**src/rtl/cpu_pkg.sv**
```systemverilog
// Shared definitions for the fetch front end.
//   fetch_state_t : fetch FSM states
//   redirect_t    : which control-transfer source won redirect arbitration
//   RESET_PC_DEFAULT, INSTR_BYTES : boot address and instruction size
//   is_misaligned : halfword-misalignment test on a redirect target
package cpu_pkg;

  localparam int          XLEN_DEFAULT     = 32;
  localparam logic [31:0] RESET_PC_DEFAULT = 32'h0000_0000;
  localparam int          INSTR_BYTES      = 4;

  typedef enum logic [1:0] {
    S_BOOT,
    S_IDLE,
    S_FETCH,
    S_HALT
  } fetch_state_t;

  typedef enum logic [1:0] {
    RD_NONE,
    RD_BRANCH,
    RD_JAL,
    RD_JALR
  } redirect_t;

  // Bit 0 is either cleared (JALR) or architecturally zero, so only bit 1
  // can leave a target off a 4-byte boundary.
  function automatic logic is_misaligned(input logic [1:0] target_lsb);
    return target_lsb[1];
  endfunction

endpackage

```
**src/rtl/pc_target_calc.sv**
```systemverilog
// Combinational redirect arbitration and target generation.
//   in  ex_valid, branch_taken, jal, jalr : EX-stage control-transfer flags
//   in  ex_pc, imm, rs1_data              : operands for target generation
//   out kind       : winning redirect source (jalr > jal > branch)
//   out target     : redirect address (modulo 2^XLEN)
//   out misaligned : target is not 4-byte aligned (only meaningful with kind)
module pc_target_calc
  import cpu_pkg::*;
#(
  parameter int XLEN = XLEN_DEFAULT
) (
  input  logic            ex_valid,
  input  logic            branch_taken,
  input  logic            jal,
  input  logic            jalr,
  input  logic [XLEN-1:0] ex_pc,
  input  logic [XLEN-1:0] imm,
  input  logic [XLEN-1:0] rs1_data,
  output redirect_t       kind,
  output logic [XLEN-1:0] target,
  output logic            misaligned
);

  logic [XLEN-1:0] jalr_sum;
  logic [XLEN-1:0] rel_sum;

  always_comb begin
    jalr_sum = rs1_data + imm;
    rel_sum  = ex_pc + imm;
    kind     = RD_NONE;
    target   = rel_sum;
    if (ex_valid) begin
      if (jalr) begin
        kind   = RD_JALR;
        target = {jalr_sum[XLEN-1:1], 1'b0};
      end else if (jal) begin
        kind = RD_JAL;
      end else if (branch_taken) begin
        kind = RD_BRANCH;
      end
    end
    misaligned = (kind != RD_NONE) && is_misaligned(target[1:0]);
  end

endmodule

```
**src/rtl/fetch_pc_unit.sv**
```systemverilog
// Program counter and instruction-fetch stage.
//   in  clk, rst (async, active-high)
//   in  branch_taken, jal, jalr, ex_valid, ex_pc, imm, rs1_data : redirect sources
//   in  stall    : decode cannot accept, do not issue a new fetch
//   in  halt_req : stop fetching (after any outstanding request completes)
//   in  imem_rdata, imem_ack : instruction memory response
//   out imem_req, imem_addr  : instruction memory request (addr tracks pc)
//   out pc, instr, instr_pc, instr_valid : fetch PC and fetched word to decode
//   out flush      : one-cycle pulse per accepted redirect
//   out halted     : sticky, fetch stopped
//   out misaligned : sticky, a redirect targeted a non-word address
module fetch_pc_unit
  import cpu_pkg::*;
#(
  parameter int              XLEN     = XLEN_DEFAULT,
  parameter logic [XLEN-1:0] RESET_PC = XLEN'(RESET_PC_DEFAULT)
) (
  input  logic            clk,
  input  logic            rst,
  input  logic            branch_taken,
  input  logic            jal,
  input  logic            jalr,
  input  logic            ex_valid,
  input  logic [XLEN-1:0] ex_pc,
  input  logic [XLEN-1:0] imm,
  input  logic [XLEN-1:0] rs1_data,
  input  logic            stall,
  input  logic            halt_req,
  input  logic [31:0]     imem_rdata,
  input  logic            imem_ack,
  output logic            imem_req,
  output logic [XLEN-1:0] imem_addr,
  output logic [XLEN-1:0] pc,
  output logic [31:0]     instr,
  output logic [XLEN-1:0] instr_pc,
  output logic            instr_valid,
  output logic            flush,
  output logic            halted,
  output logic            misaligned
);

  fetch_state_t    state, state_d;
  redirect_t       rd_kind;
  logic [XLEN-1:0] rd_target;
  logic            rd_mis;

  logic [XLEN-1:0] pc_d;
  logic            drop_pending, drop_d;
  logic            halt_wait, halt_wait_d;
  logic            load_instr, flush_d, mis_d;
  logic            halt_any, take;

  pc_target_calc #(.XLEN(XLEN)) u_target (
    .ex_valid     (ex_valid),
    .branch_taken (branch_taken),
    .jal          (jal),
    .jalr         (jalr),
    .ex_pc        (ex_pc),
    .imm          (imm),
    .rs1_data     (rs1_data),
    .kind         (rd_kind),
    .target       (rd_target),
    .misaligned   (rd_mis)
  );

  assign imem_addr = pc;
  assign halted    = (state == S_HALT);

  always_comb begin
    state_d     = state;
    pc_d        = pc;
    drop_d      = drop_pending;
    halt_wait_d = halt_wait;
    load_instr  = 1'b0;
    flush_d     = 1'b0;
    mis_d       = misaligned;
    imem_req    = (state == S_FETCH);
    // A halt request (current or remembered) masks every redirect.
    halt_any    = halt_req | halt_wait;
    take        = (rd_kind != RD_NONE) && !halt_any && (state != S_HALT);

    if (take && rd_mis) begin
      // Bad target: leave pc alone and stop; a late ack lands in S_HALT
      // where it is ignored.
      mis_d       = 1'b1;
      state_d     = S_HALT;
      drop_d      = 1'b0;
      halt_wait_d = 1'b0;
    end else begin
      case (state)
        S_BOOT: begin
          if (halt_req) begin
            state_d = S_HALT;
          end else begin
            if (take) begin
              pc_d    = rd_target;
              flush_d = 1'b1;
            end
            state_d = S_FETCH;
          end
        end
        S_IDLE: begin
          if (halt_req) begin
            state_d = S_HALT;
          end else begin
            if (take) begin
              pc_d    = rd_target;
              flush_d = 1'b1;
            end
            state_d = stall ? S_IDLE : S_FETCH;
          end
        end
        S_FETCH: begin
          if (imem_ack) begin
            drop_d      = 1'b0;
            halt_wait_d = 1'b0;
            if (halt_any) begin
              state_d = S_HALT;
            end else begin
              if (take) begin
                pc_d    = rd_target;
                flush_d = 1'b1;
              end else if (!drop_pending) begin
                load_instr = 1'b1;
                pc_d       = pc + XLEN'(INSTR_BYTES);
              end
              state_d = stall ? S_IDLE : S_FETCH;
            end
          end else if (halt_req) begin
            halt_wait_d = 1'b1;
          end else if (take) begin
            // Request stays up; its eventual word belongs to the old path.
            pc_d    = rd_target;
            flush_d = 1'b1;
            drop_d  = 1'b1;
          end
        end
        default: ;
      endcase
    end
  end

  always_ff @(posedge clk or posedge rst) begin
    if (rst) begin
      state        <= S_BOOT;
      pc           <= RESET_PC;
      instr        <= 32'h0;
      instr_pc     <= '0;
      instr_valid  <= 1'b0;
      flush        <= 1'b0;
      misaligned   <= 1'b0;
      drop_pending <= 1'b0;
      halt_wait    <= 1'b0;
    end else begin
      state        <= state_d;
      pc           <= pc_d;
      instr_valid  <= load_instr;
      flush        <= flush_d;
      misaligned   <= mis_d;
      drop_pending <= drop_d;
      halt_wait    <= halt_wait_d;
      if (load_instr) begin
        instr    <= imem_rdata;
        instr_pc <= pc;
      end
    end
  end

endmodule

```
**config.mk**
```make
export PLATFORM = asap7
export DESIGN_NAME = fetch_pc_unit
export DESIGN_NICKNAME = d
export VERILOG_FILES = /design/src/rtl/cpu_pkg.sv /design/src/rtl/pc_target_calc.sv /design/src/rtl/fetch_pc_unit.sv
export SDC_FILE = /design/constraint.sdc
export NUM_CORES = 1
export LEC_CHECK = 0
export BUFFER_PORTS_ARGS = -buffer_cell BUFx2_ASAP7_75t_R
export CORE_MARGIN = 2
export CORE_UTILIZATION = 40
export CORNER = WC
export CTS_BUF_LIST = BUFx8_ASAP7_75t_R
export CTS_CLUSTER_DIAMETER = 50
export DETAILED_ROUTE_END_ITERATION = 8
export PLACE_DENSITY = 0.65
export SLEW_MARGIN = 20
export SYNTH_ARGS = -nofsm -noshare
export SYNTH_HDL_FRONTEND = slang
export SYNTH_SLANG_ARGS = --single-unit
```
**constraint.sdc**
```tcl
# times in ps, capacitances in fF
create_clock -name clk -period 804 [get_ports clk]
set_input_delay 40.2 -clock clk [delete_from_list [all_inputs] [get_ports clk]]
set_output_delay 40.2 -clock clk [all_outputs]
set_load 5 [all_outputs]
```
**asap7_excerpts/config.mk**
```make
# Some lines of asap7/config.mk
# The design's config.mk overrides what is set with ?=.
export DONT_USE_CELLS          = *x1p*_ASAP7* *xp*_ASAP7*
export DONT_USE_CELLS          += SDF* ICG*
export IO_PLACER_H             ?= M4
export IO_PLACER_V             ?= M5
export MIN_ROUTING_LAYER       ?= M2
export MIN_CLK_ROUTING_LAYER   ?= M4
export MAX_ROUTING_LAYER       ?= M7
```
**asap7_excerpts/tech.lef**
```lef
# Some lines of asap7/lef/asap7_tech_1x_201209.lef
LAYER M2
  TYPE ROUTING ;
  DIRECTION HORIZONTAL ;
  WIDTH 0.018 ;
  PITCH 0.045 0.036 ;
END M2
LAYER M3
  TYPE ROUTING ;
  DIRECTION VERTICAL ;
  PITCH 0.036 ;
  WIDTH 0.018 ;
END M3
LAYER M4
  TYPE ROUTING ;
  DIRECTION HORIZONTAL ;
  PITCH 0.048 ;
  WIDTH 0.024 ;
END M4
LAYER M5
  TYPE ROUTING ;
  DIRECTION VERTICAL ;
  PITCH 0.048 ;
  WIDTH 0.024 ;
END M5
LAYER M6
  TYPE ROUTING ;
  DIRECTION HORIZONTAL ;
  PITCH 0.064 ;
  WIDTH 0.032 ;
END M6
LAYER M7
  TYPE ROUTING ;
  DIRECTION VERTICAL ;
  PITCH 0.064 ;
  WIDTH 0.032 ;
  TYPE ROUTING ;
  DIRECTION VERTICAL ;
END M7
# Some lines of asap7/lef/asap7sc7p5t_28_R_1x_220121a.lef
SITE asap7sc7p5t
  CLASS CORE ;
  SIZE 0.054 BY 0.270 ;
END asap7sc7p5t
```
**asap7_excerpts/setRC.tcl**
```tcl
# Some lines of asap7/setRC.tcl
# kohm/um and fF/um, for estimates until the routed wires are extracted.
set_layer_rc -layer M2 -resistance 4.62311E-02 -capacitance 1.84542E-01
set_layer_rc -layer M3 -resistance 3.63251E-02 -capacitance 1.53955E-01
set_layer_rc -layer M4 -resistance 2.03083E-02 -capacitance 1.89434E-01
set_layer_rc -layer M5 -resistance 1.93005E-02 -capacitance 1.71593E-01
set_layer_rc -layer M6 -resistance 1.18619E-02 -capacitance 1.76146E-01
set_layer_rc -layer M7 -resistance 1.25311E-02 -capacitance 1.47030E-01
set_wire_rc -signal -resistance 3.23151E-02 -capacitance 1.73323E-01
set_wire_rc -clock -resistance 5.13971E-02 -capacitance 1.44549E-01
```
**asap7_excerpts/cells.lib**
```liberty
/* Parts of the Liberty data used for synthesis and timing (excerpt, values as in the source). It
   holds, for a selection of cell families, the type with the most instances after synthesis of the
   first run. It also covers part of the worst setup path after synthesis of the first run. Some of
   that path's arcs have their delay table, with only the index points near the path's slews and
   loads. Of an arc's conditions, only those that set its delay on the path are kept. Units and
   nominal conditions, the same in each file, are given once. Other cells, attributes and tables are
   omitted. */
/* asap7/lib/NLDM/asap7sc7p5t_AO_RVT_SS_nldm_211120.lib.gz */
library (asap7sc7p5t_AO_RVT_SS_nldm_211120) {
  delay_model : table_lookup;
  capacitive_load_unit (1,ff);
  leakage_power_unit : "1pW";
  time_unit : "1ps";
  voltage_unit : "1V";
  nom_temperature : 100;
  nom_voltage : 0.63;
  operating_conditions (PVT_0P63V_100C) {
    process : 1;
    temperature : 100;
    voltage : 0.63;
  }
  cell (AO21x1_ASAP7_75t_R) {
    area : 0.08748;
    leakage_power () {
      value : 1595.57;
    }
    pin (Y) {
      direction : output;
      function : "(A1 * A2) + (B)";
    }
    pin (A1) {
      direction : input;
      capacitance : 0.514506;
    }
    pin (A2) {
      direction : input;
      capacitance : 0.528252;
    }
    pin (B) {
      direction : input;
      capacitance : 0.529141;
    }
  }
}
/* asap7/lib/NLDM/asap7sc7p5t_INVBUF_RVT_SS_nldm_220122.lib.gz */
library (asap7sc7p5t_INVBUF_RVT_SS_nldm_211120) {
  lu_table_template (delay_template_7x7_x1) {
    variable_1 : input_net_transition;
    variable_2 : total_output_net_capacitance;
  }
  cell (BUFx3_ASAP7_75t_R) {
    area : 0.08748;
    pin (Y) {
      direction : output;
      function : "A";
      timing () {
        related_pin : "A";
        timing_sense : positive_unate;
        timing_type : combinational;
        cell_fall (delay_template_7x7_x1) {
          index_1 ("20, 40");
          index_2 ("1.44, 2.88, 5.76");
          values ( \
            "30.0864, 33.4763, 39.1304", \
            "37.0392, 40.4033, 46.0787" \
          );
        }
      }
    }
    pin (A) {
      direction : input;
      capacitance : 0.587707;
    }
  }
  cell (INVx1_ASAP7_75t_R) {
    area : 0.04374;
    leakage_power () {
      value : 707.158;
    }
    pin (Y) {
      direction : output;
      function : "!A";
    }
    pin (A) {
      direction : input;
      capacitance : 0.578766;
    }
  }
}
/* asap7/lib/NLDM/asap7sc7p5t_OA_RVT_SS_nldm_211120.lib.gz */
library (asap7sc7p5t_OA_RVT_SS_nldm_211120) {
  lu_table_template (delay_template_7x7_x1) {
    variable_1 : input_net_transition;
    variable_2 : total_output_net_capacitance;
  }
  cell (OA211x2_ASAP7_75t_R) {
    area : 0.11664;
    pin (Y) {
      direction : output;
      function : "(A1 * B * C) + (A2 * B * C)";
      timing () {
        related_pin : "B";
        timing_sense : positive_unate;
        timing_type : combinational;
        when : "(A1 * A2 * C)";
        cell_fall (delay_template_7x7_x1) {
          index_1 ("10, 20, 40");
          index_2 ("1.44, 2.88, 5.76");
          values ( \
            "54.3689, 60.5942, 70.3764", \
            "57.5715, 63.7942, 73.5612", \
            "64.5959, 70.8144, 80.6286" \
          );
        }
      }
    }
    pin (A1) {
      direction : input;
      capacitance : 0.452518;
    }
    pin (A2) {
      direction : input;
      capacitance : 0.481403;
    }
    pin (B) {
      direction : input;
      capacitance : 0.364942;
    }
    pin (C) {
      direction : input;
      capacitance : 0.375156;
    }
  }
  cell (OA21x2_ASAP7_75t_R) {
    area : 0.10206;
    leakage_power () {
      value : 2495.68;
    }
    pin (Y) {
      direction : output;
      function : "(A1 * B) + (A2 * B)";
    }
    pin (A1) {
      direction : input;
      capacitance : 0.513005;
    }
    pin (A2) {
      direction : input;
      capacitance : 0.542924;
    }
    pin (B) {
      direction : input;
      capacitance : 0.531608;
    }
  }
}
/* asap7/lib/NLDM/asap7sc7p5t_SEQ_RVT_SS_nldm_220123.lib */
library (asap7sc7p5t_SEQ_RVT_SS_nldm_220123) {
  lu_table_template (delay_template_7x7) {
    variable_1 : input_net_transition;
    variable_2 : total_output_net_capacitance;
  }
  cell (DFFASRHQNx1_ASAP7_75t_R) {
    area : 0.37908;
    leakage_power () {
      value : 4004.39;
    }
    pin (QN) {
      direction : output;
      function : "IQN";
      timing () {
        related_pin : "CLK";
        timing_sense : non_unate;
        timing_type : rising_edge;
        cell_fall (delay_template_7x7) {
          index_1 ("5, 10");
          index_2 ("2.88, 5.76");
          values ( \
            "103.894, 124.444", \
            "105.75, 126.286" \
          );
        }
      }
    }
    pin (CLK) {
      direction : input;
      capacitance : 0.433982;
    }
    pin (D) {
      direction : input;
      capacitance : 0.527811;
    }
    pin (RESETN) {
      direction : input;
      capacitance : 0.704025;
    }
    pin (SETN) {
      direction : input;
      capacitance : 1.02641;
    }
    ff (IQN,IQNN) {
      clear : "!SETN";
      clocked_on : "CLK";
      next_state : "!D";
      preset : "!RESETN";
    }
  }
}
/* asap7/lib/NLDM/asap7sc7p5t_SIMPLE_RVT_SS_nldm_211120.lib.gz */
library (asap7sc7p5t_SIMPLE_RVT_SS_nldm_211120) {
  lu_table_template (delay_template_7x7_x1) {
    variable_1 : input_net_transition;
    variable_2 : total_output_net_capacitance;
  }
  cell (AND2x2_ASAP7_75t_R) {
    area : 0.08748;
    leakage_power () {
      value : 2258.46;
    }
    pin (Y) {
      direction : output;
      function : "(A * B)";
    }
    pin (A) {
      direction : input;
      capacitance : 0.447496;
    }
    pin (B) {
      direction : input;
      capacitance : 0.490388;
    }
  }
  cell (OR4x1_ASAP7_75t_R) {
    area : 0.10206;
    pin (Y) {
      direction : output;
      function : "(A) + (B) + (C) + (D)";
      timing () {
        related_pin : "D";
        timing_sense : positive_unate;
        timing_type : combinational;
        cell_fall (delay_template_7x7_x1) {
          index_1 ("20, 40, 80, 160");
          index_2 ("0.72, 1.44, 2.88");
          values ( \
            "59.705, 66.0229, 76.118", \
            "62.8918, 69.2171, 79.3043", \
            "68.3739, 74.7798, 84.9038", \
            "75.2236, 81.9544, 92.5313" \
          );
        }
      }
    }
    pin (A) {
      direction : input;
      capacitance : 0.553988;
    }
    pin (B) {
      direction : input;
      capacitance : 0.50988;
    }
    pin (C) {
      direction : input;
      capacitance : 0.505853;
    }
    pin (D) {
      direction : input;
      capacitance : 0.524946;
    }
  }
}
```
# Cells and area after synthesis of the first run, for the excerpt's cell types
[synth_cells_by_type]
columns = ["lib_cell", "count", "area_um2"]
rows = [
  ["INVx1", 131, 5.730],
  ["AND2x2", 114, 9.973],
  ["AO21x1", 113, 9.885],
  ["OA21x2", 109, 11.125],
  ["DFFASRHQNx1", 103, 39.045],
  ["OA211x2", 35, 4.082],
  ["OR4x1", 29, 2.960],
  ["BUFx3", 1, 0.087],
  ["types not in the excerpt (30)", 643, 72.710],
  ["all cells", 1278, 155.598],
]

# Slew, load and delay along the worst setup path after synthesis of the first run
# Ideal clock, no wire load.
[synth_launch]
kind = "register -> register"
launch_clk_at_ps = 0.0
[synth_path_arcs]
columns = ["lib_cell", "arc", "edges", "input_slew_ps", "fanout", "load_cap_fF", "cell_delay_ps"]
rows = [
  ["DFFASRHQNx1", "CLK to QN", "rise to fall", 0.0, 7, 4.53, 113.8],
  ["OR5x1", "D to Y", "fall to fall", 75.5, 1, 0.43, 78.1],
  ["OR5x1", "D to Y", "fall to fall", 23.5, 6, 3.95, 98.2],
  ["OR4x1", "D to Y", "fall to fall", 59.4, 3, 1.53, 72.5],
  ["OR2x2", "B to Y", "fall to fall", 31.7, 4, 2.54, 46.4],
  ["OR5x1", "E to Y", "fall to fall", 24.1, 2, 1.26, 79.7],
  ["OR2x2", "B to Y", "fall to fall", 32.5, 3, 2.17, 45.3],
  ["OR4x1", "D to Y", "fall to fall", 22.1, 1, 0.36, 56.9],
  ["OA211x2", "B to Y", "fall to fall", 19.5, 1, 0.59, 53.7],
  ["BUFx3", "A to Y", "fall to fall", 20.1, 1, 0.52, 28.0],
]
[synth_capture]
arrival_time_ps = 672.7
required_ps = 793.1
setup_slack_ps = 120.4

==> results_dict.tcl, run 1 <==
set metrics [dict create \
    power-per-cell-area_nw_per_um2 3250 \
    start_util_pct 40.7 \
    dp_hpwl_microns 3620 \
    dieArea_sq_um 563 \
    p_leak_nw 1930 \
    holdWs_ps 3.33 \
    yosysTopAreaCellShare_pct 25.1 \
    worstMarginPinSlew_ps 219 \
    slowest_delay_ps 122 \
    cp_top_family "simple AND/OR/NAND/NOR gates" \
    cts.clk_slew.worst_paths_ps 31 \
    postLayoutCoreUtil_pct 47.6 \
    critPathLaunchType "flop" \
    required_ps 856 \
    clk_latency_ps 81 \
    layout_setup_ws_ps 86.4 \
    post-route-period-util_pct 89.3 \
    irDropWorstVdd_v 0.00130 \
    num_rows 72 \
    cts_buffers 9 \
    skew_ps 6.44 \
    critical_path_arrival_ps 769 \
    crit_fanout 6 \
    core_area_sq_um 382 \
    drc 0 \
    syn-cell-area_sq_um 156 \
    cts_tree "built" \
    slew_viol_final 0 \
    fmax_ghz 1.39 \
    synth-async-reset-ratio_pct 100 \
    vias 12900 \
    relSlewSlack_pct 31.6 \
    overflow 0 \
    wl_per_cell_microns 2.48 \
    ys_ff_latch 103 \
    grt_first_pass_wirelength_microns 6400 \
    avgSynthCellArea_sq_um 0.122 \
    post-route-min-period_ps 718 \
    die_w_microns 23.7 \
    track_usage_pct 8.79 \
    drt_wl_total_microns 4310 \
    drive_above_1_share_pct 51.0 \
    yosysTopAreaCell "DFFASRHQNx1" \
    antenna_cells 0 \
    hold_violations 0 \
    post-cts-setup-buffers 0 \
    htreeDepth 3 \
    drt_iter0_markers 263 \
    cts_root_buffer "BUFx8" \
    viasPerCell 7.43 \
    io_pins 270 \
    cts_buffer_depth 2 \
    first_global_vias 11400 \
    final_area_sq_um 182 \
    yosysMostFrequentCell "INVx1" \
    placed_cell_area_sq_um 178 \
    syn_to_final_growth_pct 16.8 \
    ant_nets 0 \
    worstHoldPathType "input pin to asynchronous set/reset pin" \
    rsz0062_at_grt "no" \
    ys.flop_type "DFFASRHQNx1" \
    syn_inst 1278 \
    clock_sinks 103 \
    die_height_microns 23.7 \
    synthTopCellsByCount "INVx1, AND2x2, AO21x1, OA21x2, DFFASRHQNx1" \
    crit_type "flop to flop" \
    maxCapViolations 0 \
    fin_nets 1725 \
    outcome "finished clean" \
    synthDistinctLibCells 38 \
    finalSetupViolations 0 \
    critPathBufInv 0 \
    synth_warnings 1 \
    globalplace.congestion 0.619 \
    dp_slack_ps 97.1 \
    path_cells "OR5x1, OR5x1, OR4x1, OR2x2, OR5x1, XNOR2x2, AO21x1, OR4x1, AND4x2" \
    seq_area_frac_synth_pct 25.1 \
    critPathCaptureType "flop" \
    setup_tns_ps 0 \
    worst_path_max_delay_cell "DFFASRHQNx1" \
    grt_max_degree 67 \
    synth_area_leaders "DFFASRHQNx1, XOR2x2, OA21x2, AND2x2, AO21x1" \
    first_pass_iters 4 \
    portBuffers 269 \
    cpMostUsedCell "OR5x1" \
]
[registers in the layout, summed over array words and instances, names as in the netlist]
| register | cells |
|---|---|
| drop_pending | 1 |
| flush | 1 |
| halt_wait | 1 |
| imem_addr | 32 |
| instr | 32 |
| instr_pc | 32 |
| instr_valid | 1 |
| misaligned | 1 |
| state | 2 |
[cells in the final DEF (no fill, tap or decap), types with 9 or more instances in the layout]
cell / Yosys / routed
NAND3x1: 9 / 9
BUFx8: 0 / 10
AND4x1: 27 / 27
AO21x1: 113 / 113
OAI21x1: 23 / 23
MAJx2: 48 / 48
NAND2x1: 70 / 70
INVx1: 131 / 129
OA21x2: 109 / 109
AND3x1: 53 / 53
BUFx2: 90 / 280
NOR2x1: 17 / 17
OA211x2: 35 / 35
XNOR2x2: 35 / 35
AO221x1: 19 / 19
TIEHIx1: 1 / 103
AO32x1: 9 / 9
DFFASRHQNx1: 103 / 103
OR2x2: 71 / 71
XOR2x2: 74 / 74
OR4x1: 29 / 29
OR3x1: 29 / 29
AOI21x1: 18 / 18
AO31x2: 10 / 10
AND2x2: 114 / 114
[path summary, 6_finish.rpt]
kind | start | to | slack, ps | depth (start not counted)
worst min register to register | misaligned | misaligned | 83 | 1
worst max register to register | imem_addr[4] | imem_addr[28] | 86 | 9
worst max-delay path | imem_addr[4] | imem_addr[28] | 86 | 9
min in group clk | imem_ack | drop_pending | 13 | 3
max in group asynchronous | rst | instr_pc[16] | 600 | 5
worst min-delay path | rst | instr[16] | 3 | 3
[layer usage]
metal / wire, microns / vias up / GRT usage [%]
M7: 0 / - / 0
M6: 0 / 0 / 0
M5: 173 / 0 / 2.15
M4: 454 / 137 / 2.92
M3: 1890 / 834 / 16.5
M2: 1790 / 7025 / 21.4
M1: - / 4898 / -
[final cells by class]
class / count / area, sq um
tie cells: 103 / 4.51
repair buffers: 286 / 21.3
flip-flops and latches: 103 / 39.0
well taps: 144 / 4.20
multi-input cells: 952 / 104
clock buffers: 10 / 1.75
clock inverters: 6 / 1.05
fillers: 2076 / 200
inverters: 131 / 5.82
[report_power, final]
group / switching, mW / internal (mW)
registers: 0.0195 / 0.151
clock network: 0.0441 / 0.0372
logic: 0.193 / 0.144
[tightest hold or removal path, stage by stage]
cell   delay [ps]
BUFx2          23
BUFx2          30
INVx4          37
[kinds of logic (layout without fill, tap and decap cells)]
logic type / after synthesis / in the layout / synth area share (%)
xor+xnor: 109 / 109 / 11.2
flops: 103 / 103 / 25.1
compound gates: 361 / 361 / 25.8
buf+inv: 222 / 433 / 7.96
simple gates: 432 / 432 / 25.6
other cells: 1 / 103 / 0.0281
fa+ha+maj: 50 / 50 / 4.31
[what timing repair did]
action | CTS | global route
hold endpoints to repair | 0 | 22
hold buffers | 0 | 1
resized for setup | 0 | 0
[stage by stage]
step	total power [mW]	std cells
5_1_grt	0.614	1735
3_5_place_dp	0.513	1716
6_report	0.591	1735
2_1_floorplan	0.431	1380
4_1_cts	0.595	1732
3_3_place_gp	0.511	1716
Power figures use the tool's default switching activity.
==> inputs of run 2 (changes only) <==
--- a/config.mk
+++ b/config.mk
@@ -5,6 +5,7 @@
 export SDC_FILE = /design/constraint.sdc
 export NUM_CORES = 1
 export LEC_CHECK = 0
+export ABC_AREA = 1
 export BUFFER_PORTS_ARGS = -buffer_cell BUFx2_ASAP7_75t_R
 export CORE_MARGIN = 2
 export CORE_UTILIZATION = 40
@@ -12,7 +13,8 @@
 export CTS_BUF_LIST = BUFx8_ASAP7_75t_R
 export CTS_CLUSTER_DIAMETER = 50
 export DETAILED_ROUTE_END_ITERATION = 8
-export PLACE_DENSITY = 0.65
+export GPL_ROUTABILITY_DRIVEN = 0
+export PLACE_DENSITY = 0.64
 export SLEW_MARGIN = 20
 export SYNTH_ARGS = -nofsm -noshare
 export SYNTH_HDL_FRONTEND = slang
==> run 2 against run 1 <==
Compared with the run above:
- final cell count grew 22%
- critical endpoint is now imem_addr[13]
- synthesized cell count grew 27%
- via count grew 13%
- global-route usage shrank 0.075 points
- sequential cell count is the same
- worst setup slack gained 120 ps
- wire length grew 13%
- final area grew 17%
- total power shrank 19%
==> results_dict.tcl, run 2 <==
set metrics [dict create \
    syn_to_final_growth_pct 13.5 \
    synth_area_leaders "DFFASRHQNx1, AOI21x1, NOR2x1, NAND2x1, OAI21x1" \
    drc 0 \
    irDropWorstVdd_v 0.00185 \
    cts_buffers 9 \
    regArea_sq_um 39.0 \
    final_area_sq_um 212 \
    outcome "finished clean" \
    synth_warnings 1 \
    crit_fanout 41 \
    synthDistinctLibCells 43 \
    avgSynthCellArea_sq_um 0.115 \
    drt_wl_total_microns 4850 \
    portBuffers 269 \
    yosysTopAreaCell "DFFASRHQNx1" \
    yosysTopAreaCellShare_pct 20.9 \
    crit_type "flop to flop" \
    setup_tns_ps 0 \
    core_area_sq_um 460 \
    first_pass_iters 3 \
    n_fill_cell 2466 \
    overflow 0 \
    placed_cell_area_sq_um 208 \
    syn-cell-area_sq_um 187 \
    hold_buffers 33 \
    finalSetupViolations 0 \
    syn_inst 1626 \
    drive_above_1_share_pct 30.7 \
    die_height_microns 25.6 \
    worstMarginPinSlew_ps 219 \
    ys_ff_latch 103 \
    io_pins 270 \
    maxCapViolations 0 \
    hold_violations 0 \
    critical_path_arrival_ps 640 \
    clock_sinks 103 \
    num_rows 79 \
    p_leak_nw 2180 \
    post-cts-setup-buffers 0 \
    wl_per_cell_microns 2.29 \
    ant_nets 0 \
    rsz0062_at_grt "no" \
    relSlewSlack_pct 31.4 \
    ctsResizeCount 0 \
    critPathLaunchType "flop" \
    synthTopCellsByCount "NOR2x1, INVx1, AOI21x1, NAND2x1, OAI21x1" \
    power_mw 0.477 \
    vias 14600 \
    multiInputGateArea_sq_um 128 \
    worstHoldPathType "input pin to flop" \
    cts_buffer_depth 2 \
    post-route-period-util_pct 74.2 \
    layout_common_cells "BUFx2, NOR2x1, INVx1, AOI21x1, NAND2x1" \
    power-per-cell-area_nw_per_um2 2250 \
    dp.cells 2074 \
    drt_iter0_markers 269 \
    track_usage_pct 8.71 \
    cts_tree "built" \
    required_ps 847 \
    seq_area_frac_synth_pct 20.9 \
    grt_max_degree 62 \
    ys.flop_type "DFFASRHQNx1" \
    fmax_ghz 1.68 \
    slew_viol_final 0 \
    synth-async-reset-ratio_pct 100 \
    cts.clk_slew.worst_paths_ps 27 \
    start_util_pct 40.7 \
    post-route-min-period_ps 596 \
    viasPerCell 6.87 \
    die_w_microns 25.6 \
    postLayoutCoreUtil_pct 46.2 \
    finalNonFillerCells 2123 \
    fin_nets 2099 \
    skew_ps 4.88 \
    critPathCaptureType "flop" \
    dieArea_sq_um 657 \
    antenna_cells 0 \
    dp_hpwl_microns 4230 \
    clk_latency_ps 79 \
    final_common_cell "BUFx2" \
    htreeDepth 3 \
    cts_root_buffer "BUFx8" \
    grt_first_pass_wirelength_microns 7290 \
    yosysMostFrequentCell "NOR2x1" \
    first_global_vias 13300 \
]
==> run 2: cell types whose count changed after synthesis, sizes merged, moves of 26 or more <==
cell / delta
OR4: -26
NAND2: +132
MAJ: -43
AND2: -71
INV: +112
OA211: -35
NOR2: +225
OA21: -68
OR2: -54
OAI21: +105
AOI21: +177
==> run 2: final timing paths <==
| kind | from | to | slack (ps) | depth (start not counted) |
|---|---|---|---|---|
| setup reg to reg | state[1] | imem_addr[13] | 208 | 9 |
| min in group asynchronous | rst | instr_pc[11] | 16 | 2 |
| setup / recovery | state[1] | imem_addr[13] | 208 | 9 |
| max in group asynchronous | rst | imem_addr[2] | 588 | 3 |
| hold / removal | halt_req | halt_wait | 14 | 3 |
| hold reg to reg | imem_addr[1] | imem_addr[1] | 89 | 1 |
==> run 2: layout make-up <==
| type | count | share of cell area, % |
|---|---|---|
| Clock buffer | 9 | 0.742 |
| Multi-Input combinational cell | 1189 | 60.4 |
| Timing Repair Buffer | 311 | 10.7 |
| Sequential cell | 103 | 18.4 |
| Tap cell | 158 | 2.17 |
| Tie cell | 103 | 2.12 |
| Clock inverter | 7 | 0.234 |
| Inverter | 243 | 5.18 |
==> run 2: power breakdown <==
part | internal [mW] | total, mW | switching, mW
clock network | 0.0325 | 0.0727 | 0.0402
logic | 0.0984 | 0.272 | 0.171
registers | 0.122 | 0.133 | 0.0104
total | 0.253 | 0.477 | 0.222
==> run 2: cells by family after synthesis <==
group                      Yosys count  share of synthesized area, %
buffers and inverters              333                          10.5
DFF                                103                          20.9
xor gates and xnor gates           115                          9.92
AOI/OAI and AO/OA                  488                          28.6
other                                1                        0.0234
and+or+nand+nor                    579                          29.5
adders and majority gates            7                         0.569
==> run 2: critical path, cell delays in order (launching register included) <==
cell         delay, ps
DFFASRHQNx1        103
INVx2               31
NAND2x1             26
AND3x1              47
AND2x2              45
OR3x1               43
AND2x4              88
INVx2               92
AO21x1              54
OAI22x1             22
==> run 2: metrics by stage <==
step | setup slack [ps] | hold WS, ps
after CTS | 201 | 9.31
after detailed placement | 124 | 76.7
after global placement | 134 | 76.8
after floorplan | 280 | 41.7
final | 208 | 14.2
after global routing | 182 | 10.7
==> run 2: layer usage <==
layer	wire length [microns]	vias up	global-route usage, %
M1	-	5691	-
M2	1930	8018	20.9
M3	2240	760	17.2
M4	533	111	2.49
M5	146	2	1.81
M6	0	0	0
M7	0	-	0
==> inputs of run 3 (changes only) <==
--- a/config.mk
+++ b/config.mk
@@ -14,7 +14,7 @@
 export CTS_CLUSTER_DIAMETER = 50
 export DETAILED_ROUTE_END_ITERATION = 8
 export GPL_ROUTABILITY_DRIVEN = 0
-export PLACE_DENSITY = 0.64
+export PLACE_DENSITY = 0.66
 export SLEW_MARGIN = 20
 export SYNTH_ARGS = -nofsm -noshare
 export SYNTH_HDL_FRONTEND = slang
==> constraint.sdc (replaced) <==
# times in ps, capacitances in fF
create_clock -name clk -period 520 [get_ports clk]
set_input_delay 26 -clock clk [delete_from_list [all_inputs] [get_ports clk]]
set_output_delay 26 -clock clk [all_outputs]
set_load 5 [all_outputs]
==> run 3 against run 2 <==
Compared with the run above:
- non-clock buffer count grew 55
- global-route usage rose by 0.14 points
- largest power group unchanged
- combinational power rose by 57%
- clock power increased by 68%
- count of clock-buffer cells in the layout is 2 higher
- clock skew increased by 0.72 ps
- register-to-register slack lost 190 ps
- largest cell class unchanged
- final cell count is 2.5% higher
==> results_dict.tcl, run 3 (synthesized netlist as in run 2, its figures left out) <==
set metrics [dict create \
    worst_path_max_delay_cell "DFFASRHQNx1" \
    post-route-min-period_ps 500 \
    htreeDepth 3 \
    crit_type "flop to flop" \
    relSlewSlack_pct 27.1 \
    switching_power_mw 0.347 \
    portBuffers 269 \
    die_height_microns 25.6 \
    drc 0 \
    viasPerCell 6.78 \
    drive_above_1_share_pct 32.7 \
    timing.reg2reg.setup_slack_ps 20 \
    grt.m3_usage_pct 16.9 \
    first_pass_iters 4 \
    postLayoutCoreUtil_pct 47.2 \
    ant_nets 0 \
    clk_latency_ps 81 \
    drt_iter0_markers 193 \
    fmax_ghz 2.00 \
    pwr-share-seq_pct 27.2 \
    final_area_sq_um 217 \
    p_leak_nw 2280 \
    vias 14800 \
    p_sw_share_pct 46.0 \
    wl_per_cell_microns 2.27 \
    p_clk_share_pct 16.2 \
    slew_viol_final 0 \
    cts.clk_slew.worst_paths_ps 29 \
    finalNonFillerCells 2177 \
    required_ps 568 \
    irDropWorstVdd_v 0.00257 \
    combPwrFrac_pct 56.6 \
    cts_buffers 9 \
    die_w_microns 25.6 \
    critPathCaptureType "flop" \
    outcome "finished clean" \
    num_rows 79 \
    worstReg2RegEnd "imem_addr[6]" \
    slowest_delay_ps 104 \
    critical_path_arrival_ps 549 \
    grt_first_pass_wirelength_microns 7400 \
    worstHoldPathType "input pin to asynchronous set/reset pin" \
    placed_cell_area_sq_um 210 \
    overflow 0 \
    dieArea_sq_um 657 \
    reg2reg_from "state[1]" \
    path_cells "INVx2, NAND2x1, AND3x1, AND2x2, OR3x1, AND2x4, INVx3, AO21x1, OAI22x1" \
    cts_tree "built" \
    dp.cells 2097 \
    p_int_mw 0.405 \
    layout_common_cells "BUFx2, NOR2x1, INVx1, AOI21x1, NAND2x1" \
    skew_ps 5.60 \
    rsz0062_at_grt "no" \
    worstMarginPinSlew_ps 233 \
    grt_busiest_layer "M2" \
    cts_root_buffer "BUFx8" \
    dp_hpwl_microns 4290 \
    power-per-cell-area_nw_per_um2 3470 \
    finalSetupViolations 0 \
    clock_sinks 103 \
    setup_tns_ps 0 \
    track_usage_pct 8.85 \
    start_util_pct 40.7 \
    use_m2_pct 21.3 \
    cts_buffer_depth 2 \
    holdWs_ps 0.800 \
    final_common_cell "BUFx2" \
    syn_to_final_growth_pct 16.1 \
    core_area_sq_um 460 \
    antenna_cells 0 \
    hold_violations 0 \
    critPathLaunchType "flop" \
    reg2reg_depth 9 \
    first_global_vias 13500 \
    grt_max_degree 66 \
    crit_fanout 14 \
    drt_wl_total_microns 4940 \
    maxCapViolations 0 \
    use_m4_pct 2.56 \
    post-route-period-util_pct 96.2 \
    io_pins 270 \
    fin_nets 2154 \
]
## run 3: power by group through the flow
stage / sequential, mW / clock, mW / combinational [mW]
after floorplan: 0.208 / 0 / 0.342
after global placement: 0.209 / 0 / 0.418
after detailed placement: 0.209 / 0 / 0.421
after CTS: 0.205 / 0.125 / 0.428
after global routing: 0.206 / 0.131 / 0.448
final: 0.205 / 0.122 / 0.427
## run 3: cell type report
type	instances	area, sq um
multi-input cells	1189	128
clock buffers	11	1.92
repair buffers	366	27.4
clock inverters	4	0.365
tie cells	103	4.51
flip-flops and latches	103	39.0
inverters	243	11.0
well taps	158	4.61
fillers	2448	242
## run 3: worst max-delay path by stage
stage / slack [ps] / startpoint / cells after the start / end
2_1_floorplan: 10 / rst / 1 / drop_pending
5_1_grt: 0.5 / state[1] / 9 / imem_addr[13]
6_report: 20 / state[1] / 9 / imem_addr[6]
3_5_place_dp: -15 / imm[0] / 10 / imem_addr[17]
3_3_place_gp: -12 / imm[0] / 10 / imem_addr[17]
4_1_cts: 7 / state[1] / 9 / imem_addr[13]
## run 3: metrics by stage
| step | setup WS [ps] | total power [mW] |
|---|---|---|
| CTS | 7.37 | 0.758 |
| detailed placement | -15.2 | 0.631 |
| floorplan | 10.4 | 0.550 |
| finish | 19.5 | 0.754 |
| global route | 0.460 | 0.785 |
| global placement | -12.0 | 0.627 |
## run 3: critical path: cells and delay by family, from the launching register on
| kind | cells | cell delay, ps |
|---|---|---|
| simple gates | 5 | 214 |
| compound gates | 2 | 69 |
| flops | 1 | 104 |
| buf+inv | 2 | 77 |
## run 3: routing by layer
metal / routed length [microns] / share of wire (%) / vias up
M1: - / - / 5802
M6: 0 / 0 / 0
M7: 0 / 0 / -
M5: 207 / 4.2 / 0
M3: 2230 / 45 / 797
M2: 1940 / 39 / 8040
M4: 564 / 11 / 127
## run 3: repair_timing
action                                 CTS  global route
setup buffers                            0             0
endpoints found under the hold margin   34             3
resized for setup                        0             1
setup endpoints to repair                0            10
hold buffers                            62             3
